[config.mk]
export PLATFORM = asap7
export DESIGN_NAME = vga_rx_timing
export DESIGN_NICKNAME = d
export VERILOG_FILES = /design/src/rtl/vga_rx_timing.sv
export SDC_FILE = /design/constraint.sdc
export NUM_CORES = 1
export LEC_CHECK = 0
export BUFFER_PORTS_ARGS = -buffer_cell BUFx2_ASAP7_75t_R
export CAP_MARGIN = 5
export CORE_MARGIN = 0.5
export CORE_UTILIZATION = 45
export CORNER = TC
export DETAILED_ROUTE_END_ITERATION = 8
export PLACE_DENSITY = 0.66
export SYNTH_ARGS = -nofsm -noshare
export SYNTH_HDL_FRONTEND = slang
export SYNTH_SLANG_ARGS = --single-unit
[constraint.sdc]
# times in ps, capacitances in fF
create_clock -name vgaclk -period 790 [get_ports vgaclk]
set_input_delay 158 -clock vgaclk [delete_from_list [all_inputs] [get_ports vgaclk]]
set_output_delay 158 -clock vgaclk [all_outputs]
set_load 3 [all_outputs]
[src/rtl/vga_rx_timing.sv]
// ---------------------------------------------------------------------------
// vga_rx_timing
//
// Receive-side timing recovery for 640x480 VGA (800x525 total). Samples the
// incoming syncs and 4-4-4 colour on the pixel clock. It recovers the
// horizontal/vertical counters from the sync falls and locks to the expected
// timing. It reports pixel position, active-video valid and 3-3-2 colour, with
// a 2-cycle latency from the input pins.
//
// Optional feature (compile-time macro VGA_RX_BLANK_CHECK_EN):
//   when defined, any non-zero colour seen while locked and outside the active
//   area sets the sticky blank_err flag; when undefined blank_err is tied 0.
//
// Ports:
//   vgaclk       in   pixel clock (25 MHz)
//   rst_n        in   asynchronous active-low reset
//   hsync_in     in   incoming hsync, active-low pulse
//   vsync_in     in   incoming vsync, active-low pulse
//   red_in       in   4-bit red
//   green_in     in   4-bit green
//   blue_in      in   4-bit blue
//   pix_x        out  recovered horizontal count
//   pix_y        out  recovered vertical count
//   pix_valid    out  locked and inside the active area
//   pix_red      out  red_in[3:1]
//   pix_green    out  green_in[3:1]
//   pix_blue     out  blue_in[3:2]
//   frame_start  out  one-cycle pulse with pixel (0,0)
//   locked       out  in LOCKED state
//   err_cnt      out  saturating count of lock losses
//   blank_err    out  sticky non-zero-colour-in-blanking flag
//
// state   | meaning
// --------+-----------------------------------------------------------------
// SEARCH  | no timing reference; waiting for the first hsync fall
// H_ALIGN | hc aligned to hsync; counting good lines, waiting for vsync fall
// LOCKED  | both counters aligned; every sync fall is checked against them
// ---------------------------------------------------------------------------
module vga_rx_timing #(
    parameter int H_ACTIVE   = 640,
    parameter int H_FP       = 16,
    parameter int H_SYNC     = 96,
    parameter int H_BP       = 48,
    parameter int V_ACTIVE   = 480,
    parameter int V_FP       = 10,
    parameter int V_SYNC     = 2,
    parameter int V_BP       = 33,
    parameter int LOCK_LINES = 4
) (
    input  logic       vgaclk,
    input  logic       rst_n,
    input  logic       hsync_in,
    input  logic       vsync_in,
    input  logic [3:0] red_in,
    input  logic [3:0] green_in,
    input  logic [3:0] blue_in,
    output logic [9:0] pix_x,
    output logic [9:0] pix_y,
    output logic       pix_valid,
    output logic [2:0] pix_red,
    output logic [2:0] pix_green,
    output logic [1:0] pix_blue,
    output logic       frame_start,
    output logic       locked,
    output logic [7:0] err_cnt,
    output logic       blank_err
);

    localparam int H_TOTAL  = H_ACTIVE + H_FP + H_SYNC + H_BP;
    localparam int V_TOTAL  = V_ACTIVE + V_FP + V_SYNC + V_BP;
    localparam int HS_START = H_ACTIVE + H_FP;
    localparam int VS_START = V_ACTIVE + V_FP;
    localparam int TMO_CYC  = H_TOTAL + 8;
    localparam int MW       = $clog2(LOCK_LINES + 1);
    localparam int TW       = $clog2(TMO_CYC);

    localparam logic [9:0]    HC_LAST    = 10'(H_TOTAL - 1);
    localparam logic [9:0]    VC_LAST    = 10'(V_TOTAL - 1);
    localparam logic [9:0]    HC_SYNC    = 10'(HS_START);
    localparam logic [9:0]    HC_SYNC1   = 10'(HS_START + 1);
    localparam logic [9:0]    VC_SYNC    = 10'(VS_START);
    localparam logic [9:0]    HC_ACT     = 10'(H_ACTIVE);
    localparam logic [9:0]    VC_ACT     = 10'(V_ACTIVE);
    localparam logic [MW-1:0] MATCH_FULL = MW'(LOCK_LINES);
    localparam logic [TW-1:0] TMO_LOAD   = TW'(TMO_CYC - 1);

    typedef enum logic [1:0] {
        SEARCH  = 2'd0,
        H_ALIGN = 2'd1,
        LOCKED  = 2'd2
    } state_t;

    state_t         state;
    logic           s_hsync, s_vsync, p_hsync, p_vsync;
    logic [3:0]     s_red, s_green, s_blue;
    logic [9:0]     hc, vc;
    logic [MW-1:0]  match;
    logic [TW-1:0]  tmr;

    logic           hs_fall, vs_fall;
    logic [9:0]     hc_inc, vc_inc, vc_cur;
    logic           vs_align, lock_err, timeout, in_active;

    always_ff @(posedge vgaclk or negedge rst_n) begin
        if (!rst_n) begin
            s_hsync <= 1'b0;
            s_vsync <= 1'b0;
            p_hsync <= 1'b0;
            p_vsync <= 1'b0;
            s_red   <= '0;
            s_green <= '0;
            s_blue  <= '0;
        end else begin
            s_hsync <= hsync_in;
            s_vsync <= vsync_in;
            p_hsync <= s_hsync;
            p_vsync <= s_vsync;
            s_red   <= red_in;
            s_green <= green_in;
            s_blue  <= blue_in;
        end
    end

    assign hs_fall = !s_hsync && p_hsync;
    assign vs_fall = !s_vsync && p_vsync;

    assign hc_inc = (hc == HC_LAST) ? 10'd0 : hc + 10'd1;
    assign vc_inc = (hc != HC_LAST) ? vc : ((vc == VC_LAST) ? 10'd0 : vc + 10'd1);

    // The vsync fall that completes alignment defines this cycle as the first
    // sync line, so the forced value is also what the output stage sees.
    assign vs_align = (state == H_ALIGN) && vs_fall && !hs_fall &&
                      (match == MATCH_FULL) && (hc == 10'd0);
    assign vc_cur   = vs_align ? VC_SYNC : vc;

    assign lock_err = (state == LOCKED) &&
                      ((hs_fall && vs_fall) ||
                       (hs_fall && (hc != HC_SYNC)) ||
                       (vs_fall && !((hc == 10'd0) && (vc == VC_SYNC))));

    // tmr reaching zero without a fall marks the TMO_CYC-th silent cycle.
    assign timeout = (state != SEARCH) && !hs_fall && (tmr == '0);

    assign in_active = (hc < HC_ACT) && (vc < VC_ACT);

    always_ff @(posedge vgaclk or negedge rst_n) begin
        if (!rst_n) begin
            state   <= SEARCH;
            hc      <= '0;
            vc      <= '0;
            match   <= '0;
            tmr     <= '0;
            err_cnt <= '0;
            locked  <= 1'b0;
        end else begin
            if (hs_fall) begin
                tmr <= TMO_LOAD;
            end else if (tmr != '0) begin
                tmr <= tmr - TW'(1);
            end

            if (lock_err || timeout) begin
                state  <= SEARCH;
                locked <= 1'b0;
                match  <= '0;
                hc     <= hc_inc;
                vc     <= '0;
                if (err_cnt != 8'hFF) begin
                    err_cnt <= err_cnt + 8'd1;
                end
            end else begin
                case (state)
                    SEARCH: begin
                        vc <= '0;
                        if (hs_fall) begin
                            hc    <= HC_SYNC1;
                            match <= MW'(1);
                            state <= H_ALIGN;
                        end else begin
                            hc <= hc_inc;
                        end
                    end
                    H_ALIGN: begin
                        hc <= hc_inc;
                        vc <= vc_inc;
                        if (hs_fall) begin
                            if (hc == HC_SYNC) begin
                                if (match != MATCH_FULL) begin
                                    match <= match + MW'(1);
                                end
                            end else begin
                                hc    <= HC_SYNC1;
                                match <= MW'(1);
                            end
                        end else if (vs_align) begin
                            vc     <= VC_SYNC;
                            state  <= LOCKED;
                            locked <= 1'b1;
                        end
                    end
                    LOCKED: begin
                        hc <= hc_inc;
                        vc <= vc_inc;
                    end
                    default: begin
                        state  <= SEARCH;
                        locked <= 1'b0;
                    end
                endcase
            end
        end
    end

    always_ff @(posedge vgaclk or negedge rst_n) begin
        if (!rst_n) begin
            pix_x       <= '0;
            pix_y       <= '0;
            pix_valid   <= 1'b0;
            frame_start <= 1'b0;
            pix_red     <= '0;
            pix_green   <= '0;
            pix_blue    <= '0;
        end else begin
            pix_x       <= hc;
            pix_y       <= vc_cur;
            pix_valid   <= (state == LOCKED) && in_active;
            frame_start <= (state == LOCKED) && (hc == 10'd0) && (vc == 10'd0);
            pix_red     <= s_red[3:1];
            pix_green   <= s_green[3:1];
            pix_blue    <= s_blue[3:2];
        end
    end

`ifdef VGA_RX_BLANK_CHECK_EN
    always_ff @(posedge vgaclk or negedge rst_n) begin
        if (!rst_n) begin
            blank_err <= 1'b0;
        end else if ((state == LOCKED) && !in_active &&
                     ((s_red != 4'd0) || (s_green != 4'd0) || (s_blue != 4'd0))) begin
            blank_err <= 1'b1;
        end
    end
`else
    // Colour LSBs only matter to the blanking check.
    logic unused_lsb;
    assign unused_lsb = ^{s_red[0], s_green[0], s_blue[1:0]};
    assign blank_err  = 1'b0;
`endif

endmodule

==> results of run 1 <==
-- worst max-delay path: stages, from the launching register on --
cell         delay [ps]
DFFASRHQNx1          88
AND4x2               60
AND5x1               62
OAI22x1              21
AOI21x1              56
OR5x1                49
XNOR2x1              24
-- per-layer routing --
layer	up-vias	wire, um	share of wire, %	track usage, %
M6	0	0	0	0
M4	44	70	7.1	2.350
M1	1509	-	-	-
M7	-	0	0	0
M3	189	495	50	16.11
M5	0	34	3.5	3.387
M2	2206	383	39	18.17
-- path summary, 6_finish.rpt --
| path | cells after the start | from | slack [ps] | end |
|---|---|---|---|---|
| worst max-delay path | 6 | hc[0] | 407 | err_cnt[3] |
| worst min register to register | 1 | s_red[2] | 46 | pix_red[1] |
| max in group asynchronous | 2 | rst_n | 534 | vc[3] |
| worst min-delay path | 1 | s_red[2] | 46 | pix_red[1] |
| worst max register to register | 6 | hc[0] | 407 | err_cnt[3] |
| min in group asynchronous | 1 | rst_n | 115 | pix_green[2] |
-- logic make-up (layout without fill, tap and decap cells) --
family	after synthesis	in the layout	share of synthesized area [%]
buffers and inverters	87	141	7.301
AO/OA/AOI/OAI	65	65	12.22
AND/OR/NAND/NOR	152	152	23.77
flip-flops	86	86	53.35
other	2	87	0.1432
XOR/XNOR	12	12	3.221
-- layout make-up --
type                       instances  area share [%]
clock buffer                      10           1.530
clock inverter                     6          0.7750
inverter                          74           4.528
multi-input combinational        229           33.51
sequential                        86           45.60
tap                               86           3.508
tie                               87           5.323
timing repair buffer              51           5.221
-- sequential cells by signal (all words and copies together), names as in the netlist, 3 cells and up --
register and flops:
err_cnt 8, hc 10, match 3, pix_green 3, pix_red 3, pix_x 10, pix_y 10, s_green 3
s_red 3, tmr 10, vc 10
-- cell usage after synthesis, types with 3 or more instances --
cell         count
NAND2x1         29
NOR2x1          14
OR2x2           10
OR3x1           23
XNOR2x2          7
OA211x2          6
AND4x1          11
OAI21x1          7
AND3x1          11
OR4x1            9
AND2x2          26
AO21x1          19
AND5x1           7
INVx1           74
BUFx3            4
AOI21x1          6
XNOR2x1          3
BUFx2            6
OA21x2          14
OR5x1            4
BUFx6f           3
AOI22x1          3
DFFASRHQNx1     86
NAND3x1          3
-- through the flow --
step / power, mW / area (sq um)
after floorplan: 0.1803 / 64.82
after global placement: 0.1898 / 69.84
after detailed placement: 0.1913 / 69.84
after CTS: 0.2656 / 71.49
after global routing: 0.2750 / 71.49
final: 0.2640 / 71.49
-- where the power goes --
group / switching [mW] / internal (mW) / total [mW]
logic: 0.0323 / 0.0295 / 0.0618
clock network: 0.0465 / 0.0289 / 0.0754
registers: 0.0174 / 0.109 / 0.127
total: 0.0962 / 0.168 / 0.264
-- cell usage in the layout (no fill, tap or decap), types with 11 or more instances in the layout --
cell type    netlist  final
NOR2x1            14     14
NAND2x1           29     29
OA21x2            14     14
OR3x1             23     23
AND4x1            11     11
DFFASRHQNx1       86     86
BUFx2              6     50
AND2x2            26     26
AND3x1            11     11
TIEHIx1            1     86
INVx1             74     74
AO21x1            19     19
==> metrics.cfg, run 1 <==
[logic_synthesis]
seq_area_frac_synth_pct=53.35
synth_largest_area_cell=DFFASRHQNx1
synth_ff_type=DFFASRHQNx1
synth_cell_type_count=38
synth_async_sr_flop_share_pct=100.0
ys_ff_latch=86
syn_inst=404
netlist_area_sq_um=61.11
synth_top_area_share_pct=53.35
ys.warnings.count=1
synth_area_leaders=DFFASRHQNx1, INVx1, NAND2x1
synth_area_per_cell_sq_um=0.1513

[clocking]
cts.repair.resized=0
numCtsBuffers=9
clock-sinks=86
cts_root_buf=BUFx4
postCtsHoldBufs=0
cts_tree=done
clockBufferDepth=2
postCtsSetupBuffers=0
htree_levels=3
path_clk_slew_ps=27
worstSkewPairLatency_ps=65

[setup_path]
timing_worst_setup_path_type=flip-flop to flip-flop
required_ps=837
cp.arrival_ps=430
endpoint_kind=flip-flop
cp-start-kind=flip-flop
cp_max_fo=14

[cells_and_area]
multiInputGateArea_sq_um=23.95
final_util_pct=53.03
syn_to_final_growth_pct=16.99
drive_gt1_share_pct=26.15
nets=554
n_fill_cell=710
stdcell_count=629
num_antenna_cells=0
seq_area_sq_um=32.60

[floorplanning]
start_util_pct=45.33
dieArea_sq_um=160.1
die_h_um=12.65
die_w_um=12.65
rows=43
core_sq_um=134.8
top_level_ports=56

[drt]
drt_iter0_markers=119
viasPerCell=6.277
wire_per_inst_um=1.563
vias=3948
drc=0
drt-total-wl_um=983
antenna_left=0
drt-pass1-iter-count=4

[timing]
finalSetupViolations=0
fmax_mhz=2612
setup_ws_ps=407.2
rsz0062_at_grt=no
relSlewSlack_pct=49.56
fin_tns_setup_ps=0
fin_crit_sh_pct=48.45
final.setup_skew_ps=4.206
tightest_slew_ps=161.4
slew_viol_final=0
hold_viol_final=0
whs_ps=45.63
min_period_ps=382.8

[global_route]
grt_max_degree=52
grt_pass1_vias=3690
overflow=0
track_usage_pct=8.104
grt_pass1_wl_mm=1.691

[power]
vdd_drop_max_uv=1566
p_leak_nw=50.62
cellPowerDensity_nw_per_um2=3693

[min_path]
hold_class=flip-flop to flip-flop

[outcome]
status=complete, no violations

[placement]
dp_cells=613
port_buffers=50
dp_hpwl_um=703.8
finalWeightedCongestion=0.5291
dp_slack_ps=411.5

[job]
cap_violations=0

Note: power is estimated with default switching activity, not from simulation.
==> run 2, diff against run 1 <==
==> constraint.sdc (replaced) <==
# times in ps, capacitances in fF
create_clock -name vgaclk -period 402 [get_ports vgaclk]
set_input_delay 80.4 -clock vgaclk [delete_from_list [all_inputs] [get_ports vgaclk]]
set_output_delay 80.4 -clock vgaclk [all_outputs]
set_load 3 [all_outputs]
==> run 2 against run 1 <==
Cell count is 1.6% higher. Setup slack worse by 370 ps. Die area stayed put. Clock-buffer cell count decreased by 1. Fmax is 3.7% higher. Sequential power increased by 91%. Cell area grew 1.9%. Clock power rose by 95%. Non-clock buffer count is 10 higher. Flip-flop and latch count did not move. Worst hold slack worse by 35 ps. Combinational power is 120% higher. Critical path type unchanged. Critical endpoint unchanged.
==> metrics.cfg, run 2 (synthesized netlist as in run 1, its figures left out) <==
[outcome]
status=complete, no violations

[timing]
fin_crit_sh_pct=91.86  ; +43 points
fmax_mhz=2708  ; +3.7%
min_period_ps=369.3  ; -13.49 ps
finalSetupViolations=0  ; unchanged
relSlewSlack_pct=46.92  ; -2.6 points
hold_viol_final=0  ; unchanged
setup_ws_ps=32.71  ; -374.5 ps
rsz0062_at_grt=no
final.setup_skew_ps=4.614  ; +0.4077 ps
fin_tns_setup_ps=0  ; unchanged
tightest_slew_ps=169.8  ; +8.449 ps
slew_viol_final=0  ; unchanged

[clocking]
clock-sinks=86  ; unchanged
postCtsSetupBuffers=0  ; unchanged
cts_tree=done
numCtsBuffers=9  ; unchanged
cts.repair.resized=0  ; unchanged
postCtsHoldBufs=0  ; unchanged
path_clk_slew_ps=28  ; about the same
worstSkewPairLatency_ps=66  ; about the same
clockBufferDepth=2  ; unchanged
htree_levels=3  ; unchanged
cts_root_buf=BUFx4

[floorplanning]
rows=43  ; unchanged
core_sq_um=134.8  ; unchanged
die_w_um=12.65  ; unchanged
start_util_pct=45.33  ; unchanged
die_h_um=12.65  ; unchanged
dieArea_sq_um=160.1  ; unchanged
top_level_ports=56  ; unchanged

[drt]
drt-pass1-iter-count=2  ; -2
viasPerCell=6.322  ; +0.73%
vias=4040  ; +2.3%
drt_iter0_markers=115  ; -3.4%
wire_per_inst_um=1.560  ; -0.16%
drt-total-wl_um=997  ; +1.4%
antenna_left=0  ; unchanged
drc=0  ; unchanged

[cells_and_area]
n_fill_cell=725  ; +2.1%
layout_common_cells=DFFASRHQNx1, TIEHIx1, INVx1
syn_to_final_growth_pct=19.21
stdcell_area_sq_um=72.84  ; +1.9%
num_antenna_cells=0  ; unchanged
drive_gt1_share_pct=27.49  ; +1.3 points
nets=564  ; +1.8%

[power]
vdd_drop_max_uv=3279  ; +110%
p_leak_nw=52.49  ; +3.7%
cellPowerDensity_nw_per_um2=7169  ; +94%

[global_route]
grt_pass1_vias=3866  ; +4.8%
grt_max_degree=51  ; -1.9%
overflow=0  ; unchanged
track_usage_pct=8.188  ; +0.084 points
grt_pass1_wl_mm=1.711  ; +1.2%

[placement]
place_area_sq_um=70.83  ; +1.4%
dp_hpwl_um=738.3  ; +4.9%
finalWeightedCongestion=0.5352  ; +1.2%
port_buffers=50  ; unchanged
dp_slack_ps=38.95  ; -372.5 ps

[setup_path]
cp_max_fo=14  ; unchanged
rr_startpoint=hc[2]
timing_worst_setup_path_type=flip-flop to flip-flop
r2r-end=err_cnt[3]
r2r_cells=6  ; unchanged
required_ps=450  ; -387 ps
endpoint_kind=flip-flop
rrSetupSlack_ps=33  ; -375 ps
cp-start-kind=flip-flop
worstSetupStartpoint=hc[2]
cp.arrival_ps=417  ; -13 ps

[min_path]
whs_path_depth=1  ; unchanged
holdPathEnd=s_red[1]
hold_class=input port to flip-flop
worstHoldStart=red_in[1]

[job]
cap_violations=0  ; unchanged

==> run 2: cell types whose count changed in the layout (fill, tap and decap cells not counted), sizes merged <==
cell | before | now
BUF | 61 | 70
CKINVDC | 0 | 2
INV | 80 | 79
==> run 2: worst max-delay path by stage <==
stage / end / slack, ps / cells past startpoint
after floorplan: err_cnt[1] / 71 / 7
after global placement: err_cnt[3] / 44 / 6
after detailed placement: err_cnt[3] / 39 / 6
after CTS: vc[7] / 37 / 6
after global routing: vc[7] / 20 / 6
final: err_cnt[3] / 33 / 6
==> run 2: cell type report <==
cell class,count,area (sq um),share of cell area [%]
tie cells,87,3.805,5.224
well taps,86,2.508,3.443
repair buffers,61,4.724,6.485
clock inverters,7,1.094,1.501
clock buffers,9,0.9185,1.261
flip-flops and latches,86,32.60,44.76
inverters,74,3.237,4.444
multi-input cells,229,23.95,32.89
==> run 2: report_power, final <==
group          internal [mW]  switching [mW]  leakage, nW
clock network         0.0509          0.0958         1.90
logic                 0.0629          0.0696         36.6
registers              0.215          0.0282         14.0
total                  0.329           0.194         52.5
==> run 2: routing by layer <==
metal / global-route usage (%) / part of all wire (%) / wire length [um]
M2: 17.67 / 38 / 377
M3: 17.01 / 52 / 518
M4: 3.141 / 7.6 / 76
M5: 2.378 / 2.3 / 23
M6: 0 / 0 / 0
M7: 0 / 0 / 0
==> run 2: per-stage QoR <==
step                      total power, mW  utilization [%]  hold WS [ps]  cells
after global routing               0.5440            54.04         3.754    639
after CTS                          0.5264            54.04         8.644    639
after floorplan                    0.3542                -         46.63    489
after detailed placement           0.3815            52.55         47.00    623
final                              0.5222            54.04         11.02    639
after global placement             0.3785            52.55         46.75    623
==> run 2: worst max-delay path, stage by stage (launching register included) <==
cell	delay (ps)
DFFASRHQNx1	81
AND4x2	56
AND5x1	62
OAI22x1	21
AOI21x1	54
OR5x1	47
XNOR2x1	23
==> run 3, diff against run 2 <==
--- a/config.mk
+++ b/config.mk
@@ -7,7 +7,6 @@
 export LEC_CHECK = 0
 export BUFFER_PORTS_ARGS = -buffer_cell BUFx2_ASAP7_75t_R
 export CAP_MARGIN = 5
-export CORE_MARGIN = 0.5
 export CORE_UTILIZATION = 45
 export CORNER = TC
 export DETAILED_ROUTE_END_ITERATION = 8
==> run 3 against run 2 <==
Die area increased by 16%. Routed wire length increased by 2.2%. Flip-flop and latch count unchanged. Utilization increased by 1.6 points. Clock skew increased by 0.56 ps. Cell count decreased by 0.16%. Largest cell class unchanged.
==> metrics.cfg, run 3 (synthesized netlist as in run 1, its figures left out) <==
[timing]
fmax_mhz=2720  ; +0.46%
slew_viol_final=0  ; unchanged
tightest_slew_ps=112.7  ; -57.18 ps
final.setup_skew_ps=5.170  ; +0.5562 ps
finalSetupViolations=0  ; unchanged
fin_tns_setup_ps=0  ; unchanged
hold_viol_final=0  ; unchanged
min_period_ps=367.6  ; -1.702 ps
relSlewSlack_pct=64.79  ; +18 points
rsz0062_at_grt=no
fin_crit_sh_pct=91.44  ; -0.42 points
setup_ws_ps=34.41  ; +1.702 ps

[placement]
place_area_sq_um=70.80  ; about the same
dp_slack_ps=38.39  ; -0.5630 ps
finalWeightedCongestion=0.5297  ; -1.0%
dp_hpwl_um=758  ; +2.7%
port_buffers=50  ; unchanged

[setup_path]
cpLargestDelayFamily=simple AND/OR/NAND/NOR gates
cp.arrival_ps=416  ; about the same
required_ps=450  ; about the same
timing_worst_setup_path_type=flip-flop to flip-flop
endpoint_kind=flip-flop
cp-start-kind=flip-flop
slowest_delay_ps=80  ; about the same
critPathSlowestCell=DFFASRHQNx1
cp_max_fo=14  ; unchanged
rrSetupSlack_ps=34  ; +2 ps
cp.buffers_inverters=0  ; unchanged
path_cells=AND4x2 -> AND5x1 -> OAI22x1 -> AOI21x1 -> AND2x2 -> OA211x2

[drt]
drc=0  ; unchanged
viasPerCell=6.248  ; -1.2%
drt-pass1-iter-count=3  ; +1
antenna_left=0  ; unchanged
drt-total-wl_mm=1.019  ; +2.2%
wire_per_inst_um=1.597  ; +2.4%
vias=3986  ; -1.3%
drt_iter0_markers=132  ; +15%

[floorplanning]
core_sq_um=131.7  ; -2.3%
start_util_pct=46.41  ; +1.1 points
die_h_um=13.65  ; +7.9%
dieArea_sq_um=186.4  ; +16%
die_w_um=13.65  ; +7.9%
rows=42  ; -2.3%
top_level_ports=56  ; unchanged

[cells_and_area]
multiInputGateArea_sq_um=23.95  ; unchanged
n_fill_cell=722  ; -0.41%
nets=565  ; +0.18%
seq_area_sq_um=32.60  ; unchanged
drive_gt1_share_pct=27.62  ; +0.13 points
stdcell_area_sq_um=73.29  ; +0.62%
final_util_pct=55.67  ; +1.6 points
syn_to_final_growth_pct=19.95
layout_common_cells=DFFASRHQNx1, TIEHIx1, INVx1
num_antenna_cells=0  ; unchanged

[global_route]
grt_pass1_vias=3765  ; -2.6%
grt_max_degree=37  ; -27%
grt_pass1_wl_mm=1.710  ; about the same
track_usage_pct=7.253  ; -0.94 points
overflow=0  ; unchanged

[clocking]
numCtsBuffers=9  ; unchanged
cts_root_buf=BUFx4
clockBufferDepth=2  ; unchanged
cts.repair.resized=0  ; unchanged
cts_tree=done
path_clk_slew_ps=28  ; about the same
worstSkewPairLatency_ps=67  ; about the same
postCtsSetupBuffers=0  ; unchanged
clock-sinks=86  ; unchanged
postCtsHoldBufs=0  ; unchanged
htree_levels=3  ; unchanged

[power]
cellPowerDensity_nw_per_um2=7376  ; +2.9%
vdd_drop_max_uv=3172  ; -3.3%
p_leak_nw=52.97  ; +0.90%

[outcome]
status=complete, no violations

[min_path]
hold_class=input port to flip-flop

[job]
cap_violations=0  ; unchanged

## run 3: cell count changes in the layout (fill, tap and decap cells not counted)
cell          before  now
BUFx10             1    2
INVx4              0    1
INVx6              0    1
BUFx6f             0    1
INVx5              3    0
INVx3              2    0
BUFx3             10   11
CKINVDCx5p33       2    3
## run 3: per-stage QoR
step / hold slack, ps / cells / power (mW)
finish: 10.97 / 638 / 0.5406
global route: 4.273 / 638 / 0.5622
CTS: 8.238 / 638 / 0.5441
detailed placement: 46.97 / 622 / 0.3823
global placement: 46.64 / 622 / 0.3800
floorplan: 46.63 / 489 / 0.3542
## run 3: per-layer routing
metal	wire (um)	track usage (%)
M2	402	16.06
M3	501	14.20
M4	76	2.427
M5	39	3.062
M6	0	0
M7	0	0
## run 3: worst paths after layout
kind                       cells after the start     endpoint  startpoint
max                                            6        vc[8]       hc[1]
min                                            1     s_red[2]   red_in[2]
max reg2reg                                    6        vc[8]       hc[1]
min reg2reg                                    1  pix_blue[0]   s_blue[2]
max in group asynchronous                      2        hc[9]       rst_n
min in group asynchronous                      1      p_hsync       rst_n
## run 3: report_power, final
| part | internal [mW] | switching (mW) | total (mW) |
|---|---|---|---|
| Combinational | 0.0635 | 0.0706 | 0.134 |
| Clock | 0.0697 | 0.0948 | 0.165 |
| Sequential | 0.215 | 0.0272 | 0.242 |
| Total | 0.348 | 0.193 | 0.541 |
## run 3: area by class of cell
| type | count | area share, % |
|---|---|---|
| clock buffers | 11 | 1.810 |
| clock inverters | 5 | 1.591 |
| inverters | 74 | 4.416 |
| multi-input cells | 229 | 32.68 |
| flip-flops and latches | 86 | 44.48 |
| well taps | 84 | 3.342 |
| tie cells | 87 | 5.192 |
| repair buffers | 62 | 6.485 |
